Note: the PDK is modified. The flow below ran on IHP SG13G2 with a modified .lib file, in which the cells' delays, pin capacitances and power were randomly rescaled. The results are therefore not those of the original IHP SG13G2. The other PDK files (.lef, .gds, wire RC) are unchanged.

--- src/rtl/spi_flash_reader_if.sv ---
// rtl/spi_flash_reader_if.sv - byte handoff bundle between the SPI flash reader and its consumer
interface spi_flash_reader_if;
  logic [7:0] data_o;
  logic       data_valid_o;
  logic       data_ready_i;

  modport master (
    output data_o,
    output data_valid_o,
    input  data_ready_i
  );

  modport slave (
    input  data_o,
    input  data_valid_o,
    output data_ready_i
  );
endinterface

--- src/rtl/spi_flash_reader.sv ---
// rtl/spi_flash_reader.sv - mode-0 SPI master issuing READ (0x03) and streaming bytes out
module spi_flash_reader #(
  parameter int CLK_DIV = 4,
  parameter int ADDR_W  = 24,
  parameter int LEN_W   = 16
) (
  input  logic                  master_clk_i,
  input  logic                  master_rst_i,
  input  logic                  start_i,
  input  logic [ADDR_W-1:0]     start_addr_i,
  input  logic [LEN_W-1:0]      byte_count_i,
  output logic                  busy_o,
  output logic                  done_o,
  spi_flash_reader_if.master    rd_if,
  output logic                  SS,
  output logic                  SCK_SPI,
  output logic                  MOSI,
  input  logic                  MISO
);

  localparam int HDR_W = 8 + ADDR_W;
  localparam int HCW   = $clog2(HDR_W);
  localparam int DIV_W = $clog2(CLK_DIV);
  localparam int GW    = $clog2(CLK_DIV + 1);

  localparam logic [DIV_W-1:0] DIV_MAX  = DIV_W'(CLK_DIV - 1);
  localparam logic [HCW-1:0]   HDR_CMD  = HCW'(7);
  localparam logic [HCW-1:0]   HDR_LAST = HCW'(HDR_W - 1);
  localparam logic [7:0]       CMD_READ = 8'h03;

  typedef enum logic [2:0] {
    S_IDLE,
    S_CMD,
    S_ADDR,
    S_DATA,
    S_HOLD,
    S_FINISH
  } state_e;

  state_e             state_q, state_d;
  logic [DIV_W-1:0]   div_q, div_d;
  logic               sck_q, sck_d;
  logic               ss_q, ss_d;
  logic               mosi_q, mosi_d;
  logic [HDR_W-1:0]   sh_q, sh_d;
  logic [HCW-1:0]     hdr_q, hdr_d;
  logic [2:0]         bit_q, bit_d;
  logic [7:0]         rx_q, rx_d;
  logic [LEN_W-1:0]   rem_q, rem_d;
  logic [7:0]         dout_q, dout_d;
  logic               dvalid_q, dvalid_d;
  logic               done_q, done_d;
  logic [GW-1:0]      guard_q, guard_d;

  logic               tick;
  logic               capture;
  logic               consume;
  logic [HDR_W-1:0]   hdr_word;

  assign tick     = (div_q == DIV_MAX);
  assign consume  = dvalid_q & rd_if.data_ready_i;
  assign hdr_word = {CMD_READ, start_addr_i};

  always_ff @(posedge master_clk_i) begin
    if (!master_rst_i) begin
      state_q  <= S_IDLE;
      div_q    <= '0;
      sck_q    <= 1'b0;
      ss_q     <= 1'b1;
      mosi_q   <= 1'b0;
      sh_q     <= '0;
      hdr_q    <= '0;
      bit_q    <= '0;
      rx_q     <= '0;
      rem_q    <= '0;
      dout_q   <= '0;
      dvalid_q <= 1'b0;
      done_q   <= 1'b0;
      guard_q  <= '0;
    end else begin
      state_q  <= state_d;
      div_q    <= div_d;
      sck_q    <= sck_d;
      ss_q     <= ss_d;
      mosi_q   <= mosi_d;
      sh_q     <= sh_d;
      hdr_q    <= hdr_d;
      bit_q    <= bit_d;
      rx_q     <= rx_d;
      rem_q    <= rem_d;
      dout_q   <= dout_d;
      dvalid_q <= dvalid_d;
      done_q   <= done_d;
      guard_q  <= guard_d;
    end
  end

  always_comb begin
    state_d  = state_q;
    div_d    = div_q;
    sck_d    = sck_q;
    ss_d     = ss_q;
    mosi_d   = mosi_q;
    sh_d     = sh_q;
    hdr_d    = hdr_q;
    bit_d    = bit_q;
    rx_d     = rx_q;
    rem_d    = rem_q;
    dout_d   = dout_q;
    dvalid_d = dvalid_q;
    done_d   = 1'b0;
    guard_d  = guard_q;
    capture  = 1'b0;

    if (consume) begin
      dvalid_d = 1'b0;
    end

    case (state_q)
      S_IDLE: begin
        if (guard_q != '0) begin
          guard_d = guard_q - GW'(1);
        end
        // done_q high means busy_o is still asserted, so a start here is ignored
        if (start_i && !done_q) begin
          if (byte_count_i == '0) begin
            done_d = 1'b1;
          end else if (guard_q == '0) begin
            state_d = S_CMD;
            ss_d    = 1'b0;
            sh_d    = hdr_word;
            mosi_d  = hdr_word[HDR_W-1];
            rem_d   = byte_count_i;
            div_d   = '0;
            sck_d   = 1'b0;
            hdr_d   = '0;
            bit_d   = '0;
          end
        end
      end

      S_CMD, S_ADDR, S_DATA: begin
        div_d = tick ? '0 : div_q + DIV_W'(1);
        if (tick) begin
          sck_d = ~sck_q;
          if (!sck_q) begin
            if (state_q == S_DATA) begin
              rx_d = {rx_q[6:0], MISO};
            end
          end else if (state_q == S_DATA) begin
            bit_d = bit_q + 3'd1;
            if (bit_q == 3'd7) begin
              // Byte done: park with SCK low if the consumer still owns data_o
              if (dvalid_q && !rd_if.data_ready_i) begin
                state_d = S_HOLD;
                bit_d   = bit_q;
              end else begin
                capture = 1'b1;
              end
            end
          end else begin
            sh_d   = {sh_q[HDR_W-2:0], 1'b0};
            mosi_d = sh_q[HDR_W-2];
            hdr_d  = hdr_q + HCW'(1);
            if (state_q == S_CMD && hdr_q == HDR_CMD) begin
              state_d = S_ADDR;
            end
            if (state_q == S_ADDR && hdr_q == HDR_LAST) begin
              state_d = S_DATA;
              mosi_d  = 1'b0;
              hdr_d   = '0;
              bit_d   = '0;
            end
          end
        end
      end

      S_HOLD: begin
        if (!dvalid_q || rd_if.data_ready_i) begin
          capture = 1'b1;
        end
      end

      S_FINISH: begin
        if (!dvalid_q) begin
          state_d = S_IDLE;
          ss_d    = 1'b1;
          done_d  = 1'b1;
          guard_d = GW'(CLK_DIV);
        end
      end

      default: begin
        state_d = S_IDLE;
      end
    endcase

    // A capture may coincide with a consume; the new byte simply replaces the old one
    if (capture) begin
      dout_d   = rx_q;
      dvalid_d = 1'b1;
      rem_d    = rem_q - LEN_W'(1);
      bit_d    = '0;
      div_d    = '0;
      state_d  = (rem_q == LEN_W'(1)) ? S_FINISH : S_DATA;
    end
  end

  assign busy_o             = (state_q != S_IDLE) | done_q;
  assign done_o             = done_q;
  assign rd_if.data_o       = dout_q;
  assign rd_if.data_valid_o = dvalid_q;
  assign SS                 = ss_q;
  assign SCK_SPI            = sck_q;
  assign MOSI               = mosi_q;

endmodule

--- src/flat_wrapper.sv ---
// flat-port wrapper written by rule: the top's interface ports become plain ports
module spi_flash_reader_flat 
#(
  parameter int CLK_DIV = 4,
  parameter int ADDR_W  = 24,
  parameter int LEN_W   = 16
)
  (master_clk_i, master_rst_i, start_i, start_addr_i, byte_count_i, busy_o, done_o, SS, SCK_SPI, MOSI, MISO, rd_if_data_o, rd_if_data_valid_o, rd_if_data_ready_i);
  spi_flash_reader_if rd_if_i ();
  input  logic master_clk_i;
  input  logic master_rst_i;
  input  logic start_i;
  input  logic [ADDR_W-1:0] start_addr_i;
  input  logic [LEN_W-1:0] byte_count_i;
  output logic busy_o;
  output logic done_o;
  output logic SS;
  output logic SCK_SPI;
  output logic MOSI;
  input  logic MISO;
  output wire logic [$bits(rd_if_i.data_o)-1:0] rd_if_data_o;
  output wire logic [$bits(rd_if_i.data_valid_o)-1:0] rd_if_data_valid_o;
  input wire logic [$bits(rd_if_i.data_ready_i)-1:0] rd_if_data_ready_i;
  assign rd_if_data_o = rd_if_i.data_o;
  assign rd_if_data_valid_o = rd_if_i.data_valid_o;
  assign rd_if_i.data_ready_i = rd_if_data_ready_i;
  spi_flash_reader #(.CLK_DIV(CLK_DIV), .ADDR_W(ADDR_W), .LEN_W(LEN_W)) u_core (.master_clk_i(master_clk_i), .master_rst_i(master_rst_i), .start_i(start_i), .start_addr_i(start_addr_i), .byte_count_i(byte_count_i), .busy_o(busy_o), .done_o(done_o), .rd_if(rd_if_i), .SS(SS), .SCK_SPI(SCK_SPI), .MOSI(MOSI), .MISO(MISO));
endmodule
--- config.mk ---
export PLATFORM = ihp-sg13g2
export DESIGN_NAME = spi_flash_reader_flat
export DESIGN_NICKNAME = d
export VERILOG_FILES = /design/src/rtl/spi_flash_reader_if.sv /design/src/rtl/spi_flash_reader.sv /design/src/flat_wrapper.sv
export SDC_FILE = /design/constraint.sdc
export NUM_CORES = 1
export LEC_CHECK = 0
export BUFFER_PORTS_ARGS = -buffer_cell sg13g2_buf_2
export CAP_MARGIN = 10
export CORE_MARGIN = 20
export CORE_UTILIZATION = 57
export DETAILED_ROUTE_END_ITERATION = 12
export LIB_FILES = /design/modified/sg13g2_stdcell_typ_1p20V_25C.lib
export PLACE_DENSITY = 0.79
export SLEW_MARGIN = 15
export SYNTH_ARGS = -nofsm -noshare
export SYNTH_HDL_FRONTEND = slang
export SYNTH_SLANG_ARGS = --single-unit
export TNS_END_PERCENT = 1
--- constraint.sdc ---
create_clock -name master_clk_i -period 5.46 [get_ports master_clk_i]
set_clock_uncertainty 0.15 [all_clocks]
set_input_delay 0.819 -clock master_clk_i [delete_from_list [all_inputs] [get_ports master_clk_i]]
set_output_delay 0.819 -clock master_clk_i [all_outputs]
set_load 0.02 [all_outputs]
--- ihp-sg13g2_excerpts/config.mk ---
# Some lines of ihp-sg13g2/config.mk
# A value set with ?= is a default, which the design's own settings replace.
export DONT_USE_CELLS += \
sg13g2_lgcp_1 \
sg13g2_sighold \
sg13g2_slgcp_1 \
sg13g2_dfrbp_2
export IO_PLACER_V ?= Metal2
export IO_PLACER_H ?= Metal3
export CORE_MARGIN ?= 17.5
export PLACE_DENSITY ?= 0.65
export MIN_ROUTING_LAYER    ?= Metal2
export MAX_ROUTING_LAYER    ?= Metal5
--- ihp-sg13g2_excerpts/tech.lef ---
# Some lines of ihp-sg13g2/lef/sg13g2_tech.lef
LAYER Metal1
  TYPE ROUTING ;
  DIRECTION HORIZONTAL ;
  PITCH 0.42 ;
  WIDTH 0.16 ;
END Metal1
LAYER Metal2
  TYPE ROUTING ;
  DIRECTION VERTICAL ;
  PITCH 0.48 ;
  WIDTH 0.20 ;
END Metal2
LAYER Metal3
  TYPE ROUTING ;
  DIRECTION HORIZONTAL ;
  PITCH 0.42 ;
  WIDTH 0.20 ;
END Metal3
LAYER Metal4
  TYPE ROUTING ;
  DIRECTION VERTICAL ;
  PITCH 0.48 ;
  WIDTH 0.20 ;
END Metal4
LAYER Metal5
  TYPE ROUTING ;
  DIRECTION HORIZONTAL ;
  PITCH 0.42 ;
  WIDTH 0.20 ;
END Metal5
# Some lines of ihp-sg13g2/lef/sg13g2_stdcell.lef
SITE CoreSite
  CLASS CORE ;
  SIZE 0.48 BY 3.78 ;
END CoreSite
--- ihp-sg13g2_excerpts/setRC.tcl ---
# Some lines of ihp-sg13g2/setRC.tcl
# Resistance in kohm and capacitance in pF, per um of wire. Final timing uses extracted values instead.
set_layer_rc -layer Metal2 -resistance 2.53519E-03 -capacitance 1.69121E-04
set_layer_rc -layer Metal3 -resistance 1.54329E-03 -capacitance 1.82832E-04
set_layer_rc -layer Metal4 -resistance 6.31424E-04 -capacitance 1.66454E-04
set_layer_rc -layer Metal5 -resistance 6.84051E-04 -capacitance 8.57431E-05
set_wire_rc -signal -resistance 2.07259E-03 -capacitance 1.73072E-04
set_wire_rc -clock -resistance 2.48603E-03 -capacitance 1.44812E-04
--- ihp-sg13g2_excerpts/modified/cells.lib ---
/* modified .lib (not the original values) */
/* An excerpt, not the whole library; the values are the modified ones that the flow read. Cells:
   for some kinds of gate, the type with the most instances after synthesis of run 1. Some cells of
   the worst setup path after synthesis of run 1 are included. Some of that path's arcs have their
   delay table, with only the index points near the path's slews and loads. Of an arc's conditions,
   only those that set its delay on the path are kept. Further tables are examples, with their first
   few index points only. Other cells, attributes and tables are omitted. */
/* /design/modified/sg13g2_stdcell_typ_1p20V_25C.lib (modified) */
library (sg13g2_stdcell_typ_1p20V_25C) {
  delay_model : table_lookup;
  capacitive_load_unit (1,pf);
  leakage_power_unit : "1pW";
  time_unit : "1ns";
  voltage_unit : "1V";
  nom_voltage : 1.2;
  power_lut_template (POWER_7x7ds1) {
    variable_1 : input_transition_time;
    variable_2 : total_output_net_capacitance;
  }
  lu_table_template (TIMING_DELAY_7x7ds1) {
    variable_1 : input_net_transition;
    variable_2 : total_output_net_capacitance;
  }
  power_lut_template (passive_POWER_7x1ds1) {
    variable_1 : input_transition_time;
  }
  cell (sg13g2_a21o_1) {
    area : 12.7008;
    pin (X) {
      direction : "output";
      function : "((A1*A2)+B1)";
      timing () {
        related_pin : "A1";
        timing_sense : positive_unate;
        timing_type : combinational;
        when : "!B1";
        cell_rise (TIMING_DELAY_7x7ds1) {
          index_1 ("0.0966, 0.174");
          index_2 ("0.001, 0.0234, 0.039");
          values ( \
            "0.1633, 0.262443, 0.324031", \
            "0.198894, 0.299608, 0.361245" \
          );
        }
      }
    }
    pin (A1) {
      direction : "input";
      capacitance : 0.00220124;
    }
    pin (A2) {
      direction : "input";
      capacitance : 0.00227395;
    }
    pin (B1) {
      direction : "input";
      capacitance : 0.00213162;
    }
  }
  cell (sg13g2_a21oi_1) {
    area : 9.072;
    cell_leakage_power : 113.332;
    pin (Y) {
      direction : "output";
      function : "!((A1*A2)+B1)";
      internal_power () {
        related_pin : "B1";
        rise_power (POWER_7x7ds1) {
          index_1 ("0.0186, 0.0966, 0.174");
          index_2 ("0.001, 0.0234, 0.039");
          values ( \
            "0.00295441, 0.00354387, 0.00348949", \
            "0.0028761, 0.00321601, 0.00327929", \
            "0.00307897, 0.00311517, 0.00319356" \
          );
        }
      }
    }
    pin (A1) {
      direction : "input";
      capacitance : 0.00244128;
    }
    pin (A2) {
      direction : "input";
      capacitance : 0.00247009;
    }
    pin (B1) {
      direction : "input";
      capacitance : 0.00233141;
    }
  }
  cell (sg13g2_and2_1) {
    area : 9.072;
    cell_leakage_power : 144.491;
    pin (X) {
      direction : "output";
      function : "(A*B)";
      timing () {
        related_pin : "A";
        timing_sense : positive_unate;
        timing_type : combinational;
        cell_rise (TIMING_DELAY_7x7ds1) {
          index_1 ("0.0186, 0.0966");
          index_2 ("0.001, 0.0234, 0.039");
          values ( \
            "0.0662975, 0.135082, 0.178785", \
            "0.0984872, 0.168245, 0.211872" \
          );
        }
      }
    }
    pin (A) {
      direction : "input";
      capacitance : 0.00203405;
    }
    pin (B) {
      direction : "input";
      capacitance : 0.0020289;
    }
  }
  cell (sg13g2_buf_1) {
    area : 7.2576;
    cell_leakage_power : 156.65;
    pin (X) {
      direction : "output";
      function : "A";
    }
    pin (A) {
      direction : "input";
      capacitance : 0.00205968;
    }
  }
  cell (sg13g2_buf_2) {
    area : 9.072;
    pin (X) {
      direction : "output";
      function : "A";
      timing () {
        related_pin : "A";
        timing_sense : positive_unate;
        timing_type : combinational;
        cell_rise (TIMING_DELAY_7x7ds1) {
          index_1 ("0.0186, 0.0966, 0.174");
          index_2 ("0.001, 0.0468");
          values ( \
            "0.091952, 0.206971", \
            "0.153354, 0.270146", \
            "0.193082, 0.312304" \
          );
        }
      }
    }
    pin (A) {
      direction : "input";
      capacitance : 0.00238353;
    }
  }
  cell (sg13g2_dfrbpq_1) {
    area : 48.9888;
    cell_leakage_power : 454.359;
    pin (Q) {
      direction : "output";
      function : "IQ";
      timing () {
        related_pin : "CLK";
        timing_sense : non_unate;
        timing_type : rising_edge;
        cell_rise (TIMING_DELAY_7x7ds1) {
          index_1 ("0.0186, 0.0966, 0.174");
          index_2 ("0.001, 0.0234, 0.039");
          values ( \
            "0.2204, 0.312394, 0.37347", \
            "0.273375, 0.36618, 0.427419", \
            "0.309568, 0.402202, 0.463426" \
          );
        }
      }
    }
    pin (CLK) {
      direction : "input";
      capacitance : 0.00246502;
      internal_power () {
        rise_power (passive_POWER_7x1ds1) {
          index_1 ("0.0186, 0.0966, 0.174");
          values ( \
            "0.0110468, 0.0106605, 0.0106869" \
          );
        }
      }
    }
    pin (D) {
      direction : "input";
      capacitance : 0.00126346;
    }
    pin (RESET_B) {
      direction : "input";
      capacitance : 0.00452713;
    }
    ff (IQ,IQN) {
      clear : "RESET_B'";
      clocked_on : "CLK";
      next_state : "D";
    }
  }
  cell (sg13g2_inv_1) {
    area : 5.4432;
    cell_leakage_power : 57.3329;
    pin (Y) {
      direction : "output";
      function : "!(A)";
      timing () {
        related_pin : "A";
        timing_sense : negative_unate;
        timing_type : combinational;
        cell_rise (TIMING_DELAY_7x7ds1) {
          index_1 ("0.0186, 0.0966, 0.174");
          index_2 ("0.001, 0.0234");
          values ( \
            "0.0248833, 0.102725", \
            "0.0481984, 0.154129", \
            "0.0598458, 0.194846" \
          );
        }
      }
    }
    pin (A) {
      direction : "input";
      capacitance : 0.0025807;
    }
  }
  cell (sg13g2_mux2_1) {
    area : 18.144;
    cell_leakage_power : 187.218;
    pin (X) {
      direction : "output";
      function : "(!S*A0)+(S*A1)";
      timing () {
        related_pin : "S";
        timing_sense : negative_unate;
        timing_type : combinational;
        when : "(A0 * !A1)";
        cell_fall (TIMING_DELAY_7x7ds1) {
          index_1 ("0.0186, 0.0966, 0.174");
          index_2 ("0.001, 0.0234, 0.039");
          values ( \
            "0.134449, 0.198543, 0.233587", \
            "0.166832, 0.230857, 0.266019", \
            "0.187468, 0.251378, 0.286684" \
          );
        }
      }
    }
    pin (A0) {
      direction : "input";
      capacitance : 0.00241908;
    }
    pin (A1) {
      direction : "input";
      capacitance : 0.00250961;
    }
    pin (S) {
      direction : "input";
      capacitance : 0.00439377;
    }
  }
  cell (sg13g2_nand2_1) {
    area : 7.2576;
    cell_leakage_power : 90.9951;
    pin (Y) {
      direction : "output";
      function : "!(A*B)";
      internal_power () {
        related_pin : "B";
        rise_power (POWER_7x7ds1) {
          index_1 ("0.0186, 0.0966, 0.174");
          index_2 ("0.001, 0.0234, 0.039");
          values ( \
            "0.0022826, 0.00245524, 0.00242636", \
            "0.00210409, 0.00229595, 0.00230203", \
            "0.00224022, 0.00222379, 0.00226721" \
          );
        }
      }
    }
    pin (A) {
      direction : "input";
      capacitance : 0.00291479;
    }
    pin (B) {
      direction : "input";
      capacitance : 0.0030079;
    }
  }
  cell (sg13g2_nand3b_1) {
    area : 12.7008;
    pin (Y) {
      direction : "output";
      function : "!(!A_N*B*C)";
      timing () {
        related_pin : "B";
        timing_sense : negative_unate;
        timing_type : combinational;
        cell_rise (TIMING_DELAY_7x7ds1) {
          index_1 ("0.174, 0.3294");
          index_2 ("0.001, 0.0234");
          values ( \
            "0.0759023, 0.180091", \
            "0.097125, 0.237974" \
          );
        }
      }
    }
    pin (A_N) {
      direction : "input";
      capacitance : 0.00224479;
    }
    pin (B) {
      direction : "input";
      capacitance : 0.00300282;
    }
    pin (C) {
      direction : "input";
      capacitance : 0.00301974;
    }
  }
  cell (sg13g2_nor2_1) {
    area : 7.2576;
    cell_leakage_power : 87.8989;
    pin (Y) {
      direction : "output";
      function : "!(A+B)";
    }
    pin (A) {
      direction : "input";
      capacitance : 0.0026758;
    }
    pin (B) {
      direction : "input";
      capacitance : 0.00256877;
    }
  }
  cell (sg13g2_nor4_1) {
    area : 10.8864;
    pin (Y) {
      direction : "output";
      function : "!(A+B+C+D)";
      timing () {
        related_pin : "A";
        timing_sense : negative_unate;
        timing_type : combinational;
        cell_rise (TIMING_DELAY_7x7ds1) {
          index_1 ("0.0186, 0.0966");
          index_2 ("0.001, 0.0234");
          values ( \
            "0.11587, 0.382602", \
            "0.141161, 0.408673" \
          );
        }
      }
    }
    pin (A) {
      direction : "input";
      capacitance : 0.00262834;
    }
    pin (B) {
      direction : "input";
      capacitance : 0.00264264;
    }
    pin (C) {
      direction : "input";
      capacitance : 0.00261565;
    }
    pin (D) {
      direction : "input";
      capacitance : 0.00249268;
    }
  }
  cell (sg13g2_o21ai_1) {
    area : 9.072;
    cell_leakage_power : 108.91;
    pin (Y) {
      direction : "output";
      function : "!((A1+A2)*B1)";
      timing () {
        related_pin : "A1";
        timing_sense : negative_unate;
        timing_type : combinational;
        cell_rise (TIMING_DELAY_7x7ds1) {
          index_1 ("0.0186, 0.0966, 0.174");
          index_2 ("0.001, 0.0234");
          values ( \
            "0.0721888, 0.241517", \
            "0.102976, 0.276515", \
            "0.122995, 0.306466" \
          );
        }
      }
    }
    pin (A1) {
      direction : "input";
      capacitance : 0.0034727;
    }
    pin (A2) {
      direction : "input";
      capacitance : 0.00344082;
    }
    pin (B1) {
      direction : "input";
      capacitance : 0.00330592;
    }
  }
  cell (sg13g2_or2_1) {
    area : 9.072;
    cell_leakage_power : 184.981;
    pin (X) {
      direction : "output";
      function : "(A+B)";
      timing () {
        related_pin : "A";
        timing_sense : positive_unate;
        timing_type : combinational;
        cell_rise (TIMING_DELAY_7x7ds1) {
          index_1 ("0.0186, 0.0966");
          index_2 ("0.001, 0.0234, 0.039");
          values ( \
            "0.0839864, 0.182288, 0.247003", \
            "0.13936, 0.238442, 0.303236" \
          );
        }
      }
    }
    pin (A) {
      direction : "input";
      capacitance : 0.00234531;
    }
    pin (B) {
      direction : "input";
      capacitance : 0.00218226;
    }
  }
  cell (sg13g2_tiehi) {
    area : 7.2576;
    cell_leakage_power : 72.002;
    pin (L_HI) {
      direction : "output";
      function : "1";
    }
  }
  cell (sg13g2_xnor2_1) {
    area : 14.5152;
    cell_leakage_power : 286.307;
    pin (Y) {
      direction : "output";
      function : "!(A^B)";
      timing () {
        related_pin : "A";
        timing_sense : non_unate;
        timing_type : combinational;
        cell_rise (TIMING_DELAY_7x7ds1) {
          index_1 ("0.0186, 0.0966, 0.174");
          index_2 ("0.001, 0.0234, 0.039");
          values ( \
            "0.0718029, 0.246068, 0.364778", \
            "0.108158, 0.28853, 0.40772", \
            "0.130742, 0.325204, 0.445425" \
          );
        }
      }
    }
    pin (A) {
      direction : "input";
      capacitance : 0.00567801;
    }
    pin (B) {
      direction : "input";
      capacitance : 0.00513919;
    }
  }
}
The following results are with the modified .lib, not the original.
== The excerpt's cells in the synthesized netlist of run 1 ==
Cells by type
  nand2_1: number 98, area of all instances 711.2 µm²
  dfrbpq_1: number 84, area of all instances 4115.1 µm²
  a21oi_1: number 67, area of all instances 607.8 µm²
  o21ai_1: number 41, area of all instances 372.0 µm²
  mux2_1: number 33, area of all instances 598.8 µm²
  and2_1: number 33, area of all instances 299.4 µm²
  buf_1: number 27, area of all instances 196.0 µm²
  inv_1: number 27, area of all instances 147.0 µm²
  nor2_1: number 22, area of all instances 159.7 µm²
  nor4_1: number 12, area of all instances 130.6 µm²
  buf_2: number 10, area of all instances 90.7 µm²
  or2_1: number 9, area of all instances 81.6 µm²
  nand3b_1: number 6, area of all instances 76.2 µm²
  a21o_1: number 5, area of all instances 63.5 µm²
  xnor2_1: number 1, area of all instances 14.5 µm²
  tiehi: number 1, area of all instances 7.3 µm²
  other types (15): number 104, area of all instances 1244.5 µm²
  all cells: number 580, area of all instances 8915.7 µm²

== Worst setup path after synthesis of run 1, arc by arc ==
OpenSTA, ideal clock, no wires.
Start of the path
  kind: input-to-reg
  arrival at the input port: 0.8190 ns
Arc by arc
  nor4_1: timing arc A to Y, edge in and out fall to rise, input slew 0.0000 ns, fanout 2, output load 0.0052 pF, arc delay 0.1598 ns, arrival at the output 0.9788 ns
  nand4_1: timing arc D to Y, edge in and out rise to fall, input slew 0.1482 ns, fanout 5, output load 0.0131 pF, arc delay 0.2318 ns, arrival at the output 1.2106 ns
  nand3b_1: timing arc B to Y, edge in and out fall to rise, input slew 0.1985 ns, fanout 5, output load 0.0124 pF, arc delay 0.1352 ns, arrival at the output 1.3457 ns
  a21o_1: timing arc A1 to X, edge in and out rise to rise, input slew 0.1056 ns, fanout 1, output load 0.0024 pF, arc delay 0.1738 ns, arrival at the output 1.5195 ns
  buf_2: timing arc A to X, edge in and out rise to rise, input slew 0.0394 ns, fanout 8, output load 0.0317 pF, arc delay 0.1856 ns, arrival at the output 1.7051 ns
  buf_4: timing arc A to X, edge in and out rise to rise, input slew 0.1230 ns, fanout 10, output load 0.0443 pF, arc delay 0.2607 ns, arrival at the output 1.9659 ns
  mux2_1: timing arc S to X, edge in and out rise to fall, input slew 0.1040 ns, fanout 1, output load 0.0013 pF, arc delay 0.1696 ns, arrival at the output 2.1354 ns
End of the path
  arrival time: 2.1354 ns
  data required time: 5.1386 ns
  slack: 3.0031 ns

The following results are with the modified .lib, not the original.
==> results of run 1 <==
## state kept, by name (all words and copies together) (netlist names)
signal                     cells
u_core.sh_q                   31
u_core.hdr_q                   5
u_core.MOSI                    1
u_core.guard_q                 3
u_core.SS                      1
u_core.rd_if.data_o            8
u_core.div_q                   2
u_core.done_o                  1
u_core.rd_if.data_valid_o      1
u_core.SCK_SPI                 1
u_core.rx_q                    8
u_core.state_q                 3
u_core.rem_q                  16
u_core.bit_q                   3
## cell families after synthesis
logic type | Yosys count
AOI/OAI and AO/OA | 136
xor gates and xnor gates | 1
buffers and inverters | 76
DFF | 84
muxes | 33
other | 1
and+or+nand+nor | 249
## synth_stat cells (all sizes together)
cell / instances
a21o: 5
a21oi: 67
a221oi: 17
a22oi: 6
and2: 33
and3: 5
and4: 4
buf: 49
dfrbpq: 84
inv: 27
mux2: 33
nand2: 98
nand2b: 12
nand3: 12
nand3b: 6
nand4: 9
nor2: 22
nor2b: 9
nor3: 13
nor4: 13
o21ai: 41
or2: 9
or3: 2
or4: 2
tiehi: 1
xnor2: 1
## worst max-delay path, delay by kind of cell (launching register included)
kind / cells / cell delay [ns]
and+or+nand+nor: 3 / 0.92
AOI/OAI and AO/OA: 2 / 0.51
DFF: 1 / 0.39
buffers and inverters: 2 / 0.73
## area by class of cell
| class | instances | area (sq um) | area share |
|---|---|---|---|
| tie cells | 84 | 610 | 0.0592 |
| flip-flops and latches | 84 | 4120 | 0.400 |
| multi-input cells | 419 | 4140 | 0.402 |
| repair buffers | 100 | 831 | 0.0807 |
| inverters | 27 | 147 | 0.0143 |
| clock buffers | 17 | 392 | 0.0380 |
| clock inverters | 12 | 65.3 | 0.00634 |
## layer usage
metal   GRT usage  vias to the layer above  wire length, microns
Metal5          0                        -                    58
Metal2      0.216                     1974                  8670
Metal1          -                     2292                     -
Metal4    0.00338                        4                   744
Metal3      0.131                      136                  7020
## through the flow
step	area, sq um	utilization	hold WS, ns
floorplan	9520	-	0.206
global placement	9840	0.652	0.226
detailed placement	9840	0.652	0.230
CTS	10300	0.682	0.257
global route	10300	0.682	0.287
finish	10300	0.682	0.252
## worst paths after layout
check	slack (ns)	cells past startpoint	start	endpoint
hold / removal	0.25	2	u_core.sh_q[28]$_SDFFE_PN0P_	u_core.sh_q[28]$_SDFFE_PN0P_
setup reg to reg	2.57	7	u_core.state_q[1]$_SDFFE_PN0P_	u_core.rd_if.data_o[2]$_SDFFE_PN0P_
hold reg to reg	0.25	2	u_core.sh_q[28]$_SDFFE_PN0P_	u_core.sh_q[28]$_SDFFE_PN0P_
setup / recovery	2.57	7	u_core.state_q[1]$_SDFFE_PN0P_	u_core.rd_if.data_o[2]$_SDFFE_PN0P_
## report_power, final
part / internal (W) / total, W / switching (W)
logic: 0.000168 / 0.000328 / 0.000160
registers: 0.000932 / 0.000963 / 0.0000310
clock network: 0.000250 / 0.000405 / 0.000154
==> flow_metrics.tcl, run 1 <==
set metrics [dict create \
    status "finished with violations" \
    violations "max-fanout violations" \
    vdd_drop_max_uv 2740 \
    final_common_cell "nand2_1" \
    cts_sinks 84 \
    min-delay-path-class "reg2reg" \
    viasPerCell 5.93 \
    finalPower_w 0.00170 \
    fp.dieW_microns 165 \
    detailed_place_hpwl_microns 12600 \
    tap-cell-count 0 \
    drt_iter0_markers 224 \
    synthMuxAreaShare 0.0672 \
    critical-path-slowest-cell "or3_1" \
    max_stage_delay_ns 0.43 \
    avgSynthCellArea_sq_um 15.4 \
    worst_slew_pin_slew_ns 0.603 \
    drv_fanout 1 \
    grt_max_degree 17 \
    routedWlPerCell_microns 22.2 \
    syn_inst 580 \
    timing.final.ws_setup_ns 2.57 \
    drt_drc_violations_left 0 \
    powerDensity_nw_per_um2 165 \
    final_cell_mix "nand2_1 (98), dfrbpq_1 (84), tiehi (84), a21oi_1 (67), buf_2 (58)" \
    post-place-cells 714 \
    synthSimpleGateAreaFrac 0.244 \
    core_sq_um 15100 \
    ys_warn_count 1 \
    syn_area_sq_um 8920 \
    slew_viol_final 0 \
    setup.worst_path.start_class "flop" \
    required_ns 5.68 \
    diodes 0 \
    track_usage 0.0851 \
    final-hold-violation-count 0 \
    rsz0062_at_grt "false" \
    crit_path_max_fanout 8 \
    synth_compound_area_frac 0.152 \
    grt_pass1_wl_microns 27000 \
    critical_path.cell_chain "nand3b_1 > or3_1 > a21oi_1 > buf_1 > buf_1 > nand2_1 > a21oi_1" \
    die_height_microns 165 \
    tritoncts "done" \
    synthToLayoutAreaGrowth_pct 15.5 \
    yosysTopAreaCellShare 0.462 \
    htreeDepth 4 \
    fillers 728 \
    synth_xor_area_frac 0.00163 \
    firstDrtPassIters 4 \
    drive_gt1_frac 0.104 \
    seq_area_frac_synth 0.462 \
    first_global_vias 4540 \
    critical_path_class "reg2reg" \
    path_clk_slew_ns 0.06 \
    overflow 0 \
    cts_buffers 17 \
    synth_area_leaders "dfrbpq_1 (46%), nand2_1 (8.0%), a21oi_1 (6.8%), mux2_1 (6.7%), o21ai_1 (4.2%)" \
    pre_cts_slack_ns 2.06 \
    max_cap_viol_count 0 \
    numPortBuffers 58 \
    final_antenna_net_count 0 \
    cp-end-kind "flop" \
    crit_arrival_ns 3.11 \
    antenna_found_initial 0 \
    fmax_mhz 346 \
    synth_comb_area_leader "simple AND/OR/NAND/NOR gates" \
    postCtsSetupBuffers 0 \
    fp.dieArea_sq_um 27200 \
    routed_wl_microns 16500 \
    layout.cells.non_filler 743 \
    fin_crit_ns 2.89 \
    core.rowCount 32 \
    cts_resized 0 \
    nNetsFinal 778 \
    vias 4406 \
    ios 59 \
    synth_area_leader_cell "dfrbpq_1" \
    period_share 0.529 \
    clock_latency_ns 0.56 \
    ys_ff_latch 84 \
    root_buffer "buf_4" \
    cts.path.max_buffers 2 \
    cts-hold-fix-buffers 0 \
    place_congestion 0.495 \
    leakage_nw 417 \
    max_slew_margin 0.760 \
    setup_tns_ns 0 \
    start_util 0.591 \
    setup_viol 0 \
    synth_cell_types 31 \
]
No activity file was read; power rests on OpenSTA's default activity.
==> run 2, diff against run 1 <==
Settings changed: CORE_UTILIZATION 57 to 53, PLACE_DENSITY 0.79 to 0.77.
Clock period 5.46 ns to 2.65 ns, I/O delays scaled along.
The following results are with the modified .lib, not the original.
==> run 2 against run 1 <==
  * The run still ends with max-fanout violations unresolved
  * First-iteration DRC count is 8.0% lower
  * Cell count is 3.4% higher
  * Via count shrank 0.43%
  * Routed wire length increased by 1.3%
  * Sequential power is 110% higher
  * Die area rose by 5.7%
  * Sequential share of layout area fell by 1.4 points
  * Critical endpoint is now u_core.sh_q[9]$_SDFFE_PN0P_
  * Largest power group unchanged
==> flow_metrics.tcl, run 2 (synthesis results as in run 1) <==
set metrics [dict create \
    status "finished with violations" \
    violations "max-fanout violations" \
    diodes 0 \
    setup_tns_ns 0 \
    fin_crit_ns 2.45 \
    reg2reg_depth 6 \
    metal2Wirelength_microns 9200 \
    finalPower_w 0.00355 \
    wl_metal3_microns 7070 \
    max_cap_viol_count 0 \
    htreeDepth 4 \
    top_usage_layer "Metal2" \
    core_sq_um 16100 \
    cts_sinks 84 \
    metal2_usage 0.207 \
    crit_top_cell "buf_2" \
    final_cell_mix "nand2_1 (98), dfrbpq_1 (84), tiehi (84), a21oi_1 (67), buf_2 (62)" \
    first_global_vias 4467 \
    vdd_drop_max_uv 4950 \
    leakage_nw 470 \
    ff_latch_area_sq_um 4120 \
    start_util 0.554 \
    detailed_place_hpwl_microns 13000 \
    cts.path.max_buffers 2 \
    max_stage_delay_ns 0.60 \
    worst_slew_pin_slew_ns 0.508 \
    dr_wl_metal4_microns 446 \
    tritoncts "done" \
    clock_latency_ns 0.57 \
    tap-cell-count 0 \
    place_congestion 0.504 \
    numPortBuffers 58 \
    fmax_mhz 408 \
    rsz0062_at_grt "false" \
    slew_viol_final 0 \
    cp-end-kind "flop" \
    max_slew_margin 0.797 \
    min-delay-path-class "in2reg" \
    final_common_cell "nand2_1" \
    setup.worst_path.start_class "input port" \
    cts_buffers 17 \
    fillers 814 \
    drv_fanout 1 \
    critical-path-slowest-cell "dlygate4sd3_1" \
    ios 59 \
    synthToLayoutAreaGrowth_pct 19.7 \
    drt_iter0_markers 206 \
    fp.dieArea_sq_um 28800 \
    whs_path_depth 4 \
    track_usage 0.0803 \
    grt_max_degree 17 \
    routed_wl_microns 16700 \
    overflow 0 \
    multi_input_area_sq_um 4140 \
    core.rowCount 33 \
    drt_drc_violations_left 0 \
    final_antenna_net_count 0 \
    critical_path_class "in2reg" \
    routedWlPerCell_microns 21.8 \
    grt_use_metal3 0.123 \
    fp.dieW_microns 170 \
    vias 4387 \
    crit_path_max_fanout 8 \
    layout.cells.non_filler 768 \
    nNetsFinal 803 \
    viasPerCell 5.71 \
    firstDrtPassIters 4 \
    top_regs "u_core.sh_q: 31 flops, u_core.rem_q: 16 flops" \
    grt_pass1_wl_microns 26900 \
    required_ns 2.91 \
    critical_path.cell_chain "dlygate4sd3_1 > buf_2 > nor4_1 > nand4_1 > nand3b_1 > a21o_1 > buf_2 > mux2_1" \
    period_share 0.926 \
    drive_gt1_frac 0.111 \
    fin_area_sq_um 10700 \
    post_dp_cell_area_sq_um 10000 \
    antenna_found_initial 0 \
    largest_reg_flops 31 \
    regMostFlops "u_core.sh_q" \
    die_height_microns 170 \
    post-place-cells 726 \
    path_clk_slew_ns 0.06 \
    powerDensity_nw_per_um2 332 \
    setup_viol 0 \
    grtUsagemetal4 0.000800 \
    root_buffer "buf_4" \
    crit_arrival_ns 2.71 \
    final-hold-violation-count 0 \
]
run 2: changes by cell type in the layout (fill, tap and decap cells not counted), sizes merged:
cell / previous run / this run
buf: 117 / 129
dlygate4sd3: 0 / 13
run 2: worst max-delay path, delay by kind of cell:
family | cells | cell delay (ns)
and+or+nand+nor | 3 | 0.66
muxes | 1 | 0.20
AOI/OAI and AO/OA | 1 | 0.34
buffers and inverters | 3 | 1.12
run 2: where the power goes:
group | switching (W) | internal, W
clock | 0.000322 | 0.000516
sequential | 0.0000657 | 0.00192
combinational | 0.000333 | 0.000388
run 2: routing by layer:
layer | up-vias | share of wire
Metal4 | 0 | 0.027
Metal5 | - | 0
Metal3 | 88 | 0.42
Metal2 | 1955 | 0.55
Metal1 | 2344 | -
run 2: final timing paths:
path	from	slack, ns	endpoint
hold / removal	start_addr_i[2]	0.04	u_core.sh_q[2]$_SDFFE_PN0P_
setup reg to reg	u_core.state_q[2]$_SDFFE_PN0P_	0.30	u_core.bit_q[0]$_SDFFE_PP0P_
setup / recovery	byte_count_i[1]	0.20	u_core.sh_q[9]$_SDFFE_PN0P_
hold reg to reg	u_core.sh_q[29]$_SDFFE_PN0P_	0.25	u_core.sh_q[29]$_SDFFE_PN0P_
run 2: metrics by stage:
| step | worst slack (ns) | hold WS (ns) | utilization |
|---|---|---|---|
| after floorplan | 0.422 | 0.206 | - |
| after global placement | 0.313 | 0.222 | 0.621 |
| after detailed placement | 0.276 | 0.228 | 0.621 |
| after CTS | 0.238 | 0.00000810 | 0.660 |
| after global routing | 0.0604 | 0.00602 | 0.663 |
| final | 0.196 | 0.0450 | 0.663 |
run 2: timing repair:
item                                   in CTS  in global routing
gates resized for setup                     0                  0
endpoints found under the hold margin      10                  3
setup buffers                               0                  0
hold buffers                               10                  3
run 2: final cells by class:
cell class	count	area share
inverter	27	0.0138
tie	84	0.0571
timing repair buffer	125	0.113
clock buffer	17	0.0367
multi-input combinational	419	0.388
clock inverter	12	0.00612
sequential	84	0.386
